$ cat src/rtl/vga_timing_pkg.sv
// Shared VGA timing constants, the porch/sync bundle type and the counter-width check
// used by the raster generator.
package vga_timing_pkg;

  localparam int unsigned DEF_H_ACTIVE = 640;
  localparam int unsigned DEF_H_FRONT  = 16;
  localparam int unsigned DEF_H_SYNC   = 96;
  localparam int unsigned DEF_H_BACK   = 48;
  localparam int unsigned DEF_V_ACTIVE = 480;
  localparam int unsigned DEF_V_FRONT  = 10;
  localparam int unsigned DEF_V_SYNC   = 2;
  localparam int unsigned DEF_V_BACK   = 33;

  typedef struct packed {
    int unsigned hActive;
    int unsigned hFront;
    int unsigned hSync;
    int unsigned hBack;
    int unsigned vActive;
    int unsigned vFront;
    int unsigned vSync;
    int unsigned vBack;
  } vga_timing_t;

  function automatic int unsigned hTotal(vga_timing_t t);
    return t.hActive + t.hFront + t.hSync + t.hBack;
  endfunction

  function automatic int unsigned vTotal(vga_timing_t t);
    return t.vActive + t.vFront + t.vSync + t.vBack;
  endfunction

  // A counter of `width` bits can hold 0..total-1.
  function automatic bit fitsWidth(int unsigned total, int width);
    return (total > 0) && ($clog2(total) <= width);
  endfunction

endpackage

$ cat src/rtl/vga_timing_generator_delay.sv
// Enable-gated shift register; every stage loads RST_VAL on reset.
module vga_delay_line #(
  parameter int                 DEPTH   = 0,
  parameter int                 WIDTH   = 1,
  parameter logic [WIDTH-1:0]   RST_VAL = '0
) (
  input  logic             clk,
  input  logic             rst,
  input  logic             en,
  input  logic [WIDTH-1:0] din,
  output logic [WIDTH-1:0] dout
);

  if (DEPTH == 0) begin : gWire
    logic unusedCtl;
    assign unusedCtl = ^{clk, rst, en};
    assign dout = din;
  end else begin : gShift
    logic [WIDTH-1:0] stage [DEPTH];

    always_ff @(posedge clk) begin
      if (rst) begin
        for (int i = 0; i < DEPTH; i++) stage[i] <= RST_VAL;
      end else if (en) begin
        stage[0] <= din;
        for (int i = 1; i < DEPTH; i++) stage[i] <= stage[i-1];
      end
    end

    assign dout = stage[DEPTH-1];
  end

endmodule

$ cat src/rtl/vga_timing_generator.sv
// Parametrised VGA raster generator: pixel counters, registered sync/active decode
// and an enable-gated delay line that aligns sync with a downstream pixel pipeline.
module vga_timing_generator
  import vga_timing_pkg::*;
#(
  parameter int unsigned H_ACTIVE   = DEF_H_ACTIVE,
  parameter int unsigned H_FRONT    = DEF_H_FRONT,
  parameter int unsigned H_SYNC     = DEF_H_SYNC,
  parameter int unsigned H_BACK     = DEF_H_BACK,
  parameter int unsigned V_ACTIVE   = DEF_V_ACTIVE,
  parameter int unsigned V_FRONT    = DEF_V_FRONT,
  parameter int unsigned V_SYNC     = DEF_V_SYNC,
  parameter int unsigned V_BACK     = DEF_V_BACK,
  parameter bit          H_POL      = 1'b0,
  parameter bit          V_POL      = 1'b0,
  parameter int          COL_W      = 10,
  parameter int          ROW_W      = 10,
  parameter int          PIPE_DELAY = 0
) (
  input  logic             clkDiv,
  input  logic             rst,
  input  logic             pixelEnable,
  output logic             hSync,
  output logic             vSync,
  output logic             displayActive,
  output logic [COL_W-1:0] column,
  output logic [ROW_W-1:0] row,
  output logic             lineStart,
  output logic             frameStart
);

  localparam vga_timing_t TIMING = '{
    hActive: H_ACTIVE, hFront: H_FRONT, hSync: H_SYNC, hBack: H_BACK,
    vActive: V_ACTIVE, vFront: V_FRONT, vSync: V_SYNC, vBack: V_BACK
  };

  if (!fitsWidth(hTotal(TIMING), COL_W)) begin : gColWidthErr
    $error("vga_timing_generator: H_TOTAL does not fit in COL_W bits");
  end
  if (!fitsWidth(vTotal(TIMING), ROW_W)) begin : gRowWidthErr
    $error("vga_timing_generator: V_TOTAL does not fit in ROW_W bits");
  end
  if (PIPE_DELAY < 0 || PIPE_DELAY > 15) begin : gDelayErr
    $error("vga_timing_generator: PIPE_DELAY must be within 0..15");
  end

  localparam logic [COL_W-1:0] COL_LAST = COL_W'(hTotal(TIMING) - 1);
  localparam logic [ROW_W-1:0] ROW_LAST = ROW_W'(vTotal(TIMING) - 1);
  localparam logic [COL_W-1:0] H_ACT    = COL_W'(TIMING.hActive);
  localparam logic [COL_W-1:0] HS_START = COL_W'(TIMING.hActive + TIMING.hFront);
  localparam logic [COL_W-1:0] HS_END   = COL_W'(TIMING.hActive + TIMING.hFront + TIMING.hSync);
  localparam logic [ROW_W-1:0] V_ACT    = ROW_W'(TIMING.vActive);
  localparam logic [ROW_W-1:0] VS_START = ROW_W'(TIMING.vActive + TIMING.vFront);
  localparam logic [ROW_W-1:0] VS_END   = ROW_W'(TIMING.vActive + TIMING.vFront + TIMING.vSync);

  logic [COL_W-1:0] colNext;
  logic [ROW_W-1:0] rowNext;
  logic             hLvl_p0, vLvl_p0, active_p0;
  logic [2:0]       syncBus_p1;

  always_comb begin
    colNext = (column == COL_LAST) ? '0 : column + COL_W'(1);
    rowNext = row;
    if (column == COL_LAST) rowNext = (row == ROW_LAST) ? '0 : row + ROW_W'(1);
  end

  // Stage p0: counters and decode of the position they move to, so every
  // registered flag describes the column/row presented alongside it.
  always_ff @(posedge clkDiv) begin
    if (rst) begin
      column     <= COL_LAST;
      row        <= ROW_LAST;
      hLvl_p0    <= ~H_POL;
      vLvl_p0    <= ~V_POL;
      active_p0  <= 1'b0;
      lineStart  <= 1'b0;
      frameStart <= 1'b0;
    end else if (pixelEnable) begin
      column     <= colNext;
      row        <= rowNext;
      hLvl_p0    <= (colNext >= HS_START && colNext < HS_END) ? H_POL : ~H_POL;
      vLvl_p0    <= (rowNext >= VS_START && rowNext < VS_END) ? V_POL : ~V_POL;
      active_p0  <= (colNext < H_ACT) && (rowNext < V_ACT);
      lineStart  <= (colNext == '0);
      frameStart <= (colNext == '0) && (rowNext == '0);
    end else begin
      lineStart  <= 1'b0;
      frameStart <= 1'b0;
    end
  end

  // Stage p1: optional alignment delay for the sync/active bundle.
  vga_delay_line #(
    .DEPTH   (PIPE_DELAY),
    .WIDTH   (3),
    .RST_VAL ({~H_POL, ~V_POL, 1'b0})
  ) uSyncDelay (
    .clk  (clkDiv),
    .rst  (rst),
    .en   (pixelEnable),
    .din  ({hLvl_p0, vLvl_p0, active_p0}),
    .dout (syncBus_p1)
  );

  assign {hSync, vSync, displayActive} = syncBus_p1;

endmodule

$ cat config.mk
export PLATFORM = asap7
export DESIGN_NAME = vga_timing_generator
export DESIGN_NICKNAME = d
export VERILOG_FILES = /design/src/rtl/vga_timing_pkg.sv /design/src/rtl/vga_timing_generator_delay.sv /design/src/rtl/vga_timing_generator.sv
export SDC_FILE = /design/constraint.sdc
export NUM_CORES = 1
export LEC_CHECK = 0
export CAP_MARGIN = 0
export CORE_UTILIZATION = 45
export CORNER = BC
export DETAILED_ROUTE_END_ITERATION = 12
export DONT_BUFFER_PORTS = 1
export SYNTH_ARGS = -nofsm -noshare
export SYNTH_HDL_FRONTEND = slang
export SYNTH_HIERARCHICAL = 1
export SYNTH_MINIMUM_KEEP_SIZE = 0
export SYNTH_SLANG_ARGS = --single-unit
export TNS_END_PERCENT = 1
$ cat constraint.sdc
# times in ps, capacitances in fF
create_clock -name clkDiv -period 435 [get_ports clkDiv]
set_input_delay 43.5 -clock clkDiv [delete_from_list [all_inputs] [get_ports clkDiv]]
set_output_delay 43.5 -clock clkDiv [all_outputs]
set_load 1 [all_outputs]
=== Word level (Yosys, flattened, before mapping) ===
Cells that the tools add are included.

* Mux-type cells: 5
* Add/sub/neg operators: 2
* Order comparisons: 6
* Reduce and logical (&&, ||, !) cells: 7
* Bitwise gates (word level): 1
* Equality and inequality tests: 2

{| class="wikitable"
|+ Operators with widths
! kind !! number
|-
| 10-bit 2-to-1 mux || 3
|-
| 10-bit by 1-bit adder with 10-bit output (second input constant) || 2
|-
| 10-bit equality test (second input constant) || 2
|-
| 10-bit logical NOT || 2
|-
| 10-bit less-than comparator (second input constant) || 2
|-
| 10-bit by 9-bit less-than comparator with 1-bit output (second input constant) || 2
|-
| 10-bit greater-or-equal comparator (second input constant) || 1
|-
| 10-bit by 9-bit greater-or-equal comparator with 1-bit output (second input constant) || 1
|-
| 1-bit logical AND || 4
|-
| 1-bit 2-to-1 mux || 2
|-
| 2-bit OR reduction || 1
|-
| 1-bit inverter || 1
|}

* Register bits after elaboration: 25
* Logic and storage cells: 30
* Output and inout bits: 25

=== Logic depth before layout (Yosys ltp) ===
Gate-level depths: netlist (run 1).

* Word-level depth: 6
* Mapped depth: 8

=== Modules after synthesis ===
The synthesis (run 1) kept the hierarchy.

{| class="wikitable"
|+ By module, submodules not included
! module !! cells an instance !! instances !! area an instance (µm²)
|-
| vga_timing_generator || 186 || 1 || 22.220
|-
| vga_delay_line || 3 || 1 || 0.219
|}

=== Worst setup path after synthesis (run 1) ===
OpenSTA, ideal clock, no wires.

* Kind: register to register
* From: reg column[4]
* To: reg frameStart
* Clock period less this slack: 235.9 ps
* Stages on the path, launching flop included: 7
* Buffers on the path: 0
* Required time: 420.1 ps
* Setup slack: 199.1 ps
* Data arrival time: 221.0 ps
* Cell sequence: DFFHQNx1 > OR5x1 > OR4x1 > OR3x4 > XNOR2x2 > OA211x2 > AND5x1

* Longest elaborated chain between the ends: 4
* Elaborated cells on any way between the ends: 7

{| class="wikitable"
|+ RTL lines
! item !! line !! text
|-
| start, declared || vga_timing_generator.sv:26 || <nowiki>output logic [COL_W-1:0] column,</nowiki>
|-
| start signal, assigned || vga_timing_generator.sv:79 || <nowiki>column <= colNext;</nowiki>
|-
| 10-bit by 1-bit adder with 10-bit output / 10-bit equality test (equally long branches) || vga_timing_generator.sv:62, vga_timing_generator.sv:64 ||
|-
| 10-bit 2-to-1 mux (on tied branches) || vga_timing_generator.sv:62, vga_timing_generator.sv:64 ||
|-
| 10-bit logical NOT || vga_timing_generator.sv:85 || <nowiki>frameStart <= (colNext == '0) && (rowNext == '0);</nowiki>
|-
| 1-bit logical AND * || vga_timing_generator.sv:85 ||
|-
| end signal, assigned || vga_timing_generator.sv:85 ||
|-
| end, declared || vga_timing_generator.sv:29 || <nowiki>output logic frameStart</nowiki>
|}

Mark *: on every way between the ends. The rest lies on a longest branch, timed or not.
A chain may end at the register's enable or synchronous reset.

=== Worst setup path in the final report (run 1) ===
Ends and elaborated chain as after synthesis.

==> results of run 1 <==
## layout by cell type, fill, tap and decap left out, types with 2 or more instances in the layout
master,Yosys,routed
OAI21x1_ASAP7_75t_R,7,7
BUFx2_ASAP7_75t_R,11,5
NOR2x1_ASAP7_75t_R,8,8
AO21x1_ASAP7_75t_R,11,11
AND3x1_ASAP7_75t_R,5,5
OR3x1_ASAP7_75t_R,9,9
DFFHQNx1_ASAP7_75t_R,25,25
OR4x1_ASAP7_75t_R,6,6
OR5x1_ASAP7_75t_R,6,6
OR2x2_ASAP7_75t_R,7,7
AND2x2_ASAP7_75t_R,11,11
AND5x1_ASAP7_75t_R,5,5
OR4x2_ASAP7_75t_R,2,2
OA211x2_ASAP7_75t_R,5,5
INVx1_ASAP7_75t_R,28,28
XNOR2x2_ASAP7_75t_R,6,6
NAND2x1_ASAP7_75t_R,13,13
AND4x1_ASAP7_75t_R,2,2
OA21x2_ASAP7_75t_R,7,7
AOI21x1_ASAP7_75t_R,3,3
## final cells by class
cell class,instances,area [um^2]
repair buffers,1,0.0729
well taps,50,1.46
flip-flops and latches,25,7.29
clock buffers,4,0.292
inverters,28,1.22
fillers,271,24.2
multi-input cells,122,12.8
## worst register-to-register path: stages, from the launching register on
cell	delay (ps)
DFFHQNx1_ASAP7_75t_R	53
OR5x1_ASAP7_75t_R	46
OR4x1_ASAP7_75t_R	54
OR3x4_ASAP7_75t_R	46
XNOR2x2_ASAP7_75t_R	21
OA211x2_ASAP7_75t_R	19
AND5x1_ASAP7_75t_R	30
## cells in the mapped netlist (2+ instances only)
cell type / n / area share, %
OR4x2_ASAP7_75t_R: 2 / 1.0
OAI21x1_ASAP7_75t_R: 7 / 3.6
BUFx3_ASAP7_75t_R: 2 / 0.78
INVx1_ASAP7_75t_R: 28 / 5.5
NOR2x1_ASAP7_75t_R: 8 / 3.1
AND3x1_ASAP7_75t_R: 5 / 1.9
OA211x2_ASAP7_75t_R: 5 / 2.6
BUFx2_ASAP7_75t_R: 11 / 3.6
AND5x1_ASAP7_75t_R: 5 / 2.6
OR2x2_ASAP7_75t_R: 7 / 2.7
OR3x1_ASAP7_75t_R: 9 / 3.5
AOI21x1_ASAP7_75t_R: 3 / 1.6
AO21x1_ASAP7_75t_R: 11 / 4.3
AND4x1_ASAP7_75t_R: 2 / 0.91
DFFHQNx1_ASAP7_75t_R: 25 / 32
OA21x2_ASAP7_75t_R: 7 / 3.2
OR4x1_ASAP7_75t_R: 6 / 2.7
AND2x2_ASAP7_75t_R: 11 / 4.3
OR5x1_ASAP7_75t_R: 6 / 3.1
NAND2x1_ASAP7_75t_R: 13 / 5.1
XNOR2x2_ASAP7_75t_R: 6 / 4.3
## power groups by stage
stage               registers (mW)  logic, mW  clock network, mW
finish                       0.107     0.0723             0.0385
global route                 0.108     0.0749             0.0423
CTS                          0.107     0.0722             0.0401
detailed placement           0.110     0.0715                  0
global placement             0.110     0.0711                  0
floorplan                    0.107     0.0732                  0
## per-layer routing
metal	GRT usage (%)	vias to the layer above	wire (um)	share of wire [%]
M6	0	0	0	0
M2	14.1	867	159	35
M7	0	-	0	0
M3	14.6	112	217	48
M5	2.06	0	19	4.2
M1	-	625	-	-
M4	2.79	18	52	12
## flip-flops by register name, indices dropped and copies added (netlist names)
register,count
vLvl_p0,1
column,10
frameStart,1
lineStart,1
active_p0,1
hLvl_p0,1
row,10
## timing repair
item | 4_1_cts | 5_1_grt
hold endpoints to repair | 3 | 0
setup buffers | 0 | 0
hold buffers | 1 | 0
## through the flow
stage	setup WS (ps)	hold slack [ps]	power (mW)
floorplan	199	48.6	0.180
detailed placement	162	39.5	0.182
global route	155	1.96	0.225
finish	159	4.55	0.218
CTS	162	3.55	0.219
global placement	166	39.7	0.181
## kinds of logic after synthesis
logic type,count (synthesis),synth area share [%]
flip-flops,25,32.5
buffers and inverters,42,10.5
XOR/XNOR,8,5.78
AO/OA/AOI/OAI,37,18.4
AND/OR/NAND/NOR,77,32.9
## path summary, 6_finish.rpt
kind / startpoint / slack, ps / cells past startpoint / endpoint
hold / removal: rst / 5 / 1 / row[2]
setup reg to reg: column[4] / 159 / 6 / frameStart
setup / recovery: column[4] / 159 / 6 / frameStart
hold reg to reg: active_p0 / 54 / 2 / active_p0
==> tab_implementation.tex, run 1 <==
\begin{tabular}{lr}
\hline
Metric & Value \\
\hline
\multicolumn{2}{l}{\textbf{Power}} \\
\quad Cell Int Power & about 0.14 mW \\
\quad Relative contribution of the clock network to total power & between 10\% and 20\% \\
\quad Relative contribution of combinational cells to total power & 33.2\% \\
\quad Sequential group share of total power & 49.1\% \\
\quad Leak pwr & 14.7 nW \\
\quad Maximum VDD drop & 0.00170 V \\
\quad Cell area power density & roughly 9400 nW/um\^{}2 \\
\quad Switching power as a share of total power & 34.0\% \\
\quad Switching component of the power & approximately 0.074 mW \\
\multicolumn{2}{l}{\textbf{Setup path}} \\
\quad Kind of critical path & reg -> reg \\
\quad Critical-path cell with the highest stage delay & OR4x1\_ASAP7\_75t\_R \\
\quad CP cell instances & OR5x1, OR4x1, OR3x4, XNOR2x2, OA211x2, AND5x1 \\
\quad Endpoint arrival time on the critical path & between 300 and 400 ps \\
\quad Required time of the critical path & 465 ps \\
\quad Sort of element at the start of the critical path & flop \\
\quad Kind of cell with the highest combined delay on the critical path & simple AND/OR/NAND/NOR gates \\
\quad Crit path capture type & flop \\
\quad Worst path buffer plus inverter count & 0 \\
\quad Max stage delay on crit path & 54 ps \\
\quad Worst Path Max Fanout & 12 \\
\multicolumn{2}{l}{\textbf{CTS}} \\
\quad Buffer levels on the longest clock path & 2 \\
\quad Clock input transition at the sequential cells of the worst setup and hold paths & 30 ps \\
\quad CTS H-tree depth & 1 \\
\quad Clock buffers created by TritonCTS & 3 \\
\quad Post-cts gate resize count & 0 \\
\quad Clock Sinks & 25 \\
\quad Cell chosen for the clock root & BUFx2\_ASAP7\_75t\_R \\
\quad TritonCTS clock tree & done \\
\quad Worst skew pair latency & 37 ps \\
\multicolumn{2}{l}{\textbf{Finish}} \\
\quad Net total in the final layout & 184 \\
\quad Fin cells & 230 \\
\quad Synth-to-layout area growth & 3.12\% \\
\quad Antenna diode count & 0 \\
\quad Cell area after layout & 23.1 um\^{}2 \\
\quad Final core area utilization & between 40 and 50\% \\
\quad Fraction of final layout cells sized beyond drive strength 1 & between 20\% and 30\% \\
\multicolumn{2}{l}{\textbf{Timing}} \\
\quad \# setup viols final & 0 \\
\quad Max Clock Skew & between 2 and 3 ps \\
\quad Crit share post-route & 63.3\% \\
\quad Final period demand of the worst path & 276 ps \\
\quad Setup repair after global routing missed its margin & no \\
\quad Headroom to the max-slew limit & 73.1\% \\
\quad Actual slew at the worst max-slew pin & 86.0 ps \\
\quad Final number of max-transition violations & 0 \\
\quad Final hold vios & 0 \\
\quad Setup tns final & 0 ps \\
\quad Max Fclk & 3630 MHz \\
\multicolumn{2}{l}{\textbf{Drt}} \\
\quad Sum of routed wire length over all layers & roughly 450 um \\
\quad Violation count after the first detailed-routing iteration & 24 \\
\quad Detailed-route wire length per cell & 1.95 um \\
\quad Final antenna-violating net count & 0 \\
\quad Total via count in the routed design & around 1600 \\
\quad Post-route DRC violation count & 0 \\
\quad DR vias/cell & roughly 7 \\
\quad Number of search-and-repair iterations in the first detailed-routing pass & 4 \\
\multicolumn{2}{l}{\textbf{Floorplanning}} \\
\quad IO Count & 28 \\
\quad Width of the chip & 9.06 um \\
\quad Std cell rows & 25 \\
\quad Die H & roughly 9 um \\
\quad Core Region & 47.4 um\^{}2 \\
\quad Starting utilization of the core area & 47.4\% \\
\quad Die area & approximately 80 um\^{}2 \\
\multicolumn{2}{l}{\textbf{Worst hold path}} \\
\quad Hold/Removal Path Class & in -> reg \\
\multicolumn{2}{l}{\textbf{Placement}} \\
\quad Placed wire-length estimate & approximately 330 um \\
\quad Final weighted congestion in routability-driven placement & between 0.5 and 0.6 \\
\quad Placed Cells incl. Taps & 225 \\
\quad Number of buffer cells added on primary ports & 0 \\
\quad Area of placed instances & approximately 23 um\^{}2 \\
\multicolumn{2}{l}{\textbf{Synth}} \\
\quad Share of the yosys chip area belonging to registers & 32.5\% \\
\quad Mapped Nets & roughly 190 \\
\quad Yosys reg bits & 25 \\
\quad Number of warning messages in the yosys log & 33 \\
\quad Library cells used by synthesis & 31 \\
\quad Synth Instances & 189 \\
\quad Most common flop cell mapped by yosys & DFFHQNx1\_ASAP7\_75t\_R \\
\quad Total standard cell area after synthesis & 22.4 um\^{}2 \\
\quad Proportion of synthesized flip-flops having asynchronous set or reset & 0\% \\
\quad Synthesized area per cell & 0.119 um\^{}2 \\
\multicolumn{2}{l}{\textbf{Flow run}} \\
\quad Max-capacitance violation count & 0 \\
\multicolumn{2}{l}{\textbf{Global route}} \\
\quad Leftover overflow at the end of global routing & 0 \\
\quad Pin count of the biggest net entering global routing & 18 \\
\quad Vias in the first global route & 1512 \\
\quad Total GRT Usage & 6.95\% \\
\quad Global-route wire length before repair & 706 um \\
\multicolumn{2}{l}{\textbf{Run status}} \\
\quad Outcome & complete, no violations \\
\hline
\end{tabular}
(Power assumes the default switching activity.)
==> inputs of run 2 (changes only) <==
--- a/config.mk
+++ b/config.mk
@@ -5,6 +5,7 @@
 export SDC_FILE = /design/constraint.sdc
 export NUM_CORES = 1
 export LEC_CHECK = 0
+export ABC_AREA = 1
 export CAP_MARGIN = 0
 export CORE_UTILIZATION = 45
 export CORNER = BC
==> constraint.sdc (replaced) <==
# times in ps, capacitances in fF
create_clock -name clkDiv -period 225 [get_ports clkDiv]
set_input_delay 22.5 -clock clkDiv [delete_from_list [all_inputs] [get_ports clkDiv]]
set_output_delay 22.5 -clock clkDiv [all_outputs]
set_load 1 [all_outputs]
==> run 2 against run 1 <==
  * Flip-flop and latch count unchanged
  * Clock power up 100%
  * Fmax up 28%
  * Die area up 17%
  * Synthesized cell count up 23%
  * Count of clock-buffer cells in the layout unchanged
  * Area after synthesis up 22%
  * Sequential power up 83%
  * Global-route usage down 0.16 points
  * First-iteration DRC count down 21%
  * Combinational power up 140%
  * Critical path depth up 5
  * Critical path type unchanged
==> tab_implementation.tex, run 2 <==
\begin{tabular}{lr}
\hline
Metric & Value \\
\hline
\multicolumn{2}{l}{\textbf{Run status}} \\
\quad Outcome & complete, no violations \\
\multicolumn{2}{l}{\textbf{Synth}} \\
\quad Yosys top cell area share & approximately a quarter \\
\quad Proportion of synthesized flip-flops having asynchronous set or reset & 0\% \\
\quad Library cells used by synthesis & 26 \\
\quad Yosys reg bits & 25 \\
\quad Dominant cells by area after synthesis & DFFHQNx1\_ASAP7\_75t\_R (27\%), NAND2x1\_ASAP7\_75t\_R (8.6\%), NOR2x1\_ASAP7\_75t\_R (8.6\%), AO21x1\_ASAP7\_75t\_R (7.0\%), AOI21x1\_ASAP7\_75t\_R (6.0\%) \\
\quad Number of warning messages in the yosys log & 33 \\
\quad Cell type contributing the most total cell area after synthesis & DFFHQNx1\_ASAP7\_75t\_R \\
\quad Cell with the most instances after synthesis & INVx1\_ASAP7\_75t\_R \\
\quad Mapped Nets & 236 \\
\quad Total standard cell area after synthesis & 27.4 um\^{}2 \\
\quad Commonest cells in the synthesized netlist & INVx1\_ASAP7\_75t\_R (30), NAND2x1\_ASAP7\_75t\_R (27), NOR2x1\_ASAP7\_75t\_R (27) \\
\quad Share of the yosys chip area belonging to registers & 26.6\% \\
\quad Most common flop cell mapped by yosys & DFFHQNx1\_ASAP7\_75t\_R \\
\quad Synth Instances & 233 \\
\quad Synthesized area per cell & 0.118 um\^{}2 \\
\multicolumn{2}{l}{\textbf{Power}} \\
\quad Cell area power density & 15100 nW/um\^{}2 \\
\quad Switching power as a share of total power & 38.6\% \\
\quad Leak pwr & 18.4 nW \\
\quad Switching component of the power & 0.174 mW \\
\quad Cell Int Power & $\sim$0.28 mW \\
\quad Maximum VDD drop & 0.00273 V \\
\quad Relative contribution of the clock network to total power & 17.3\% \\
\quad Relative contribution of combinational cells to total power & about 39\% \\
\quad Sequential group share of total power & between 40\% and 50\% \\
\multicolumn{2}{l}{\textbf{Drt}} \\
\quad Wire length the detailed router placed on M2 & 225 um \\
\quad Number of search-and-repair iterations in the first detailed-routing pass & 3 \\
\quad DR vias/cell & 6.02 \\
\quad Final antenna-violating net count & 0 \\
\quad Post-route DRC violation count & 0 \\
\quad Routed length on M4 & roughly 40 um \\
\quad Wire length on M3 & 233 um \\
\quad Total via count in the routed design & 1794 \\
\quad Sum of routed wire length over all layers & 514 um \\
\quad Violation count after the first detailed-routing iteration & 19 \\
\quad Detailed-route wire length per cell & 1.72 um \\
\multicolumn{2}{l}{\textbf{Setup path}} \\
\quad Beginning of the worst register-to-register path & column[9] \\
\quad Sort of element at the start of the critical path & flop \\
\quad Crit. Startpoint & column[9] \\
\quad Required time of the critical path & 254 ps \\
\quad Worst Path Max Fanout & 9 \\
\quad Depth of the worst register-to-register path & 11 \\
\quad Endpoint arrival time on the critical path & roughly 240 ps \\
\quad Kind of critical path & reg -> reg \\
\quad Crit path capture type & flop \\
\quad Slack of the worst reg-to-reg path & 9 ps \\
\quad Worst reg2reg endpoint & vLvl\_p0 \\
\quad Crit path capture & vLvl\_p0 \\
\multicolumn{2}{l}{\textbf{Worst hold path}} \\
\quad Hold Path Stages & 3 \\
\quad Hold/Removal Path Class & in -> reg \\
\multicolumn{2}{l}{\textbf{Global route}} \\
\quad Pin count of the biggest net entering global routing & 24 \\
\quad Global-route wire length before repair & 836 um \\
\quad Vias in the first global route & about 1800 \\
\quad Total GRT Usage & roughly 6.8\% \\
\quad Leftover overflow at the end of global routing & 0 \\
\multicolumn{2}{l}{\textbf{Floorplanning}} \\
\quad Width of the chip & $\sim$9.8 um \\
\quad Core Region & 58.8 um\^{}2 \\
\quad IO Count & 28 \\
\quad Die area & 96.1 um\^{}2 \\
\quad Std cell rows & 28 \\
\quad Starting utilization of the core area & a little under half \\
\quad Die H & 9.80 um \\
\multicolumn{2}{l}{\textbf{Finish}} \\
\quad Biggest regs & column x10, row x10 \\
\quad Fraction of final layout cells sized beyond drive strength 1 & 27.3\% \\
\quad Synth-to-layout area growth & 8.73\% \\
\quad Antenna diode count & 0 \\
\quad Most frequent cells in the layout & INVx1\_ASAP7\_75t\_R (30), NOR2x1\_ASAP7\_75t\_R (27), NAND2x1\_ASAP7\_75t\_R (27) \\
\quad Most common cell after layout, fill and taps aside & INVx1\_ASAP7\_75t\_R \\
\quad Net total in the final layout & 246 \\
\multicolumn{2}{l}{\textbf{CTS}} \\
\quad Cell chosen for the clock root & BUFx2\_ASAP7\_75t\_R \\
\quad Clock input transition at the sequential cells of the worst setup and hold paths & 32 ps \\
\quad Clock buffers created by TritonCTS & 3 \\
\quad Worst skew pair latency & 38 ps \\
\quad TritonCTS clock tree & done \\
\quad CTS H-tree depth & 1 \\
\quad Clock Sinks & 25 \\
\quad Buffer levels on the longest clock path & 2 \\
\multicolumn{2}{l}{\textbf{Flow run}} \\
\quad Max-capacitance violation count & 0 \\
\multicolumn{2}{l}{\textbf{Placement}} \\
\quad Placed wire-length estimate & 393 um \\
\quad Final weighted congestion in routability-driven placement & 0.532 \\
\quad Number of buffer cells added on primary ports & 0 \\
\multicolumn{2}{l}{\textbf{Timing}} \\
\quad Crit share post-route & a little over nine tenths \\
\quad Final period demand of the worst path & 216 ps \\
\quad \# setup viols final & 0 \\
\quad Setup repair after global routing missed its margin & no \\
\quad Headroom to the max-slew limit & 73.8\% \\
\quad Max Fclk & 4640 MHz \\
\quad Final number of max-transition violations & 0 \\
\quad Worst hold slack across all endpoints & $\sim$2.3 ps \\
\quad Max Clock Skew & 2.93 ps \\
\quad Setup tns final & 0 ps \\
\quad Final hold vios & 0 \\
\quad Actual slew at the worst max-slew pin & 83.8 ps \\
\hline
\end{tabular}
## run 2: cell types whose count changed in the layout (fill, tap and decap cells not counted), moves of 6 or more
cell	change
OR4x1_ASAP7_75t_R	-6
AOI21x1_ASAP7_75t_R	+11
AO21x1_ASAP7_75t_R	+11
XNOR2x2_ASAP7_75t_R	-6
NAND2x2_ASAP7_75t_R	+8
BUFx3_ASAP7_75t_R	+14
OR3x1_ASAP7_75t_R	-9
NOR2x1_ASAP7_75t_R	+19
OR5x1_ASAP7_75t_R	-6
NAND2x1_ASAP7_75t_R	+14
NAND3x1_ASAP7_75t_R	+7
OR2x2_ASAP7_75t_R	-6
## run 2: cell families after synthesis
logic type / after synthesis / synth area share, %
flops: 25 / 26.6
compound gates: 57 / 21.8
simple gates: 95 / 36.5
buf+inv: 47 / 9.69
xor+xnor: 9 / 5.43
## run 2: final cells by class
type,instances,area [um^2]
fill,343,29.0
multi-input combinational,161,17.5
sequential,25,7.30
inverter,36,1.74
tap,56,1.63
timing repair buffer,16,1.37
clock buffer,4,0.292
## run 2: power groups by stage
stage	sequential (mW)	clock, mW	combinational (mW)
detailed placement	0.202	0	0.169
floorplan	0.201	0	0.156
finish	0.196	0.0781	0.176
global placement	0.202	0	0.169
CTS	0.196	0.0799	0.175
global route	0.197	0.0835	0.185
## run 2: worst min-delay path by stage
| stage | to | from |
|---|---|---|
| floorplan | column[7] | rst |
| global placement | active_p0 | rst |
| detailed placement | active_p0 | rst |
| CTS | column[3] | pixelEnable |
| global route | column[3] | pixelEnable |
| finish | column[3] | pixelEnable |
## run 2: per-stage QoR
stage	util [%]	instance area (um^2)	power (mW)	cells	worst slack (ps)
after global placement	49.6	29.2	0.371	290	8.40
after CTS	50.3	29.6	0.451	296	5.31
after global routing	50.7	29.8	0.466	298	0.231
after detailed placement	49.6	29.2	0.371	290	8.26
after floorplan	-	27.4	0.357	233	13.8
final	50.7	29.8	0.450	298	9.44
## run 2: what timing repair did
action,CTS,global route
hold buffers,2,0
setup buffers,0,2
endpoints found under the setup margin,0,2
resized for setup,0,1
hold endpoints to repair,23,0
## run 2: layer usage
metal / up-vias / part of all wire [%] / track usage, %
M1: 738 / - / -
M2: 976 / 44 / 16.2
M3: 61 / 45 / 12.8
M4: 19 / 8.0 / 2.47
M5: 0 / 2.7 / 1.44
M6: 0 / 0 / 0
M7: - / 0 / 0
## run 2: worst max-delay path, stage by stage (launching register included)
cell,delay [ps]
DFFHQNx1_ASAP7_75t_R,54
INVx5_ASAP7_75t_R,8
NAND2x2_ASAP7_75t_R,11
INVx3_ASAP7_75t_R,7
NAND2x2_ASAP7_75t_R,12
NOR2x2_ASAP7_75t_R,25
NAND2x2_ASAP7_75t_R,20
XOR2x1_ASAP7_75t_R,22
NOR2x1_ASAP7_75t_R,11
NAND2x1_ASAP7_75t_R,11
OAI21x1_ASAP7_75t_R,11
NAND2x2_ASAP7_75t_R,10
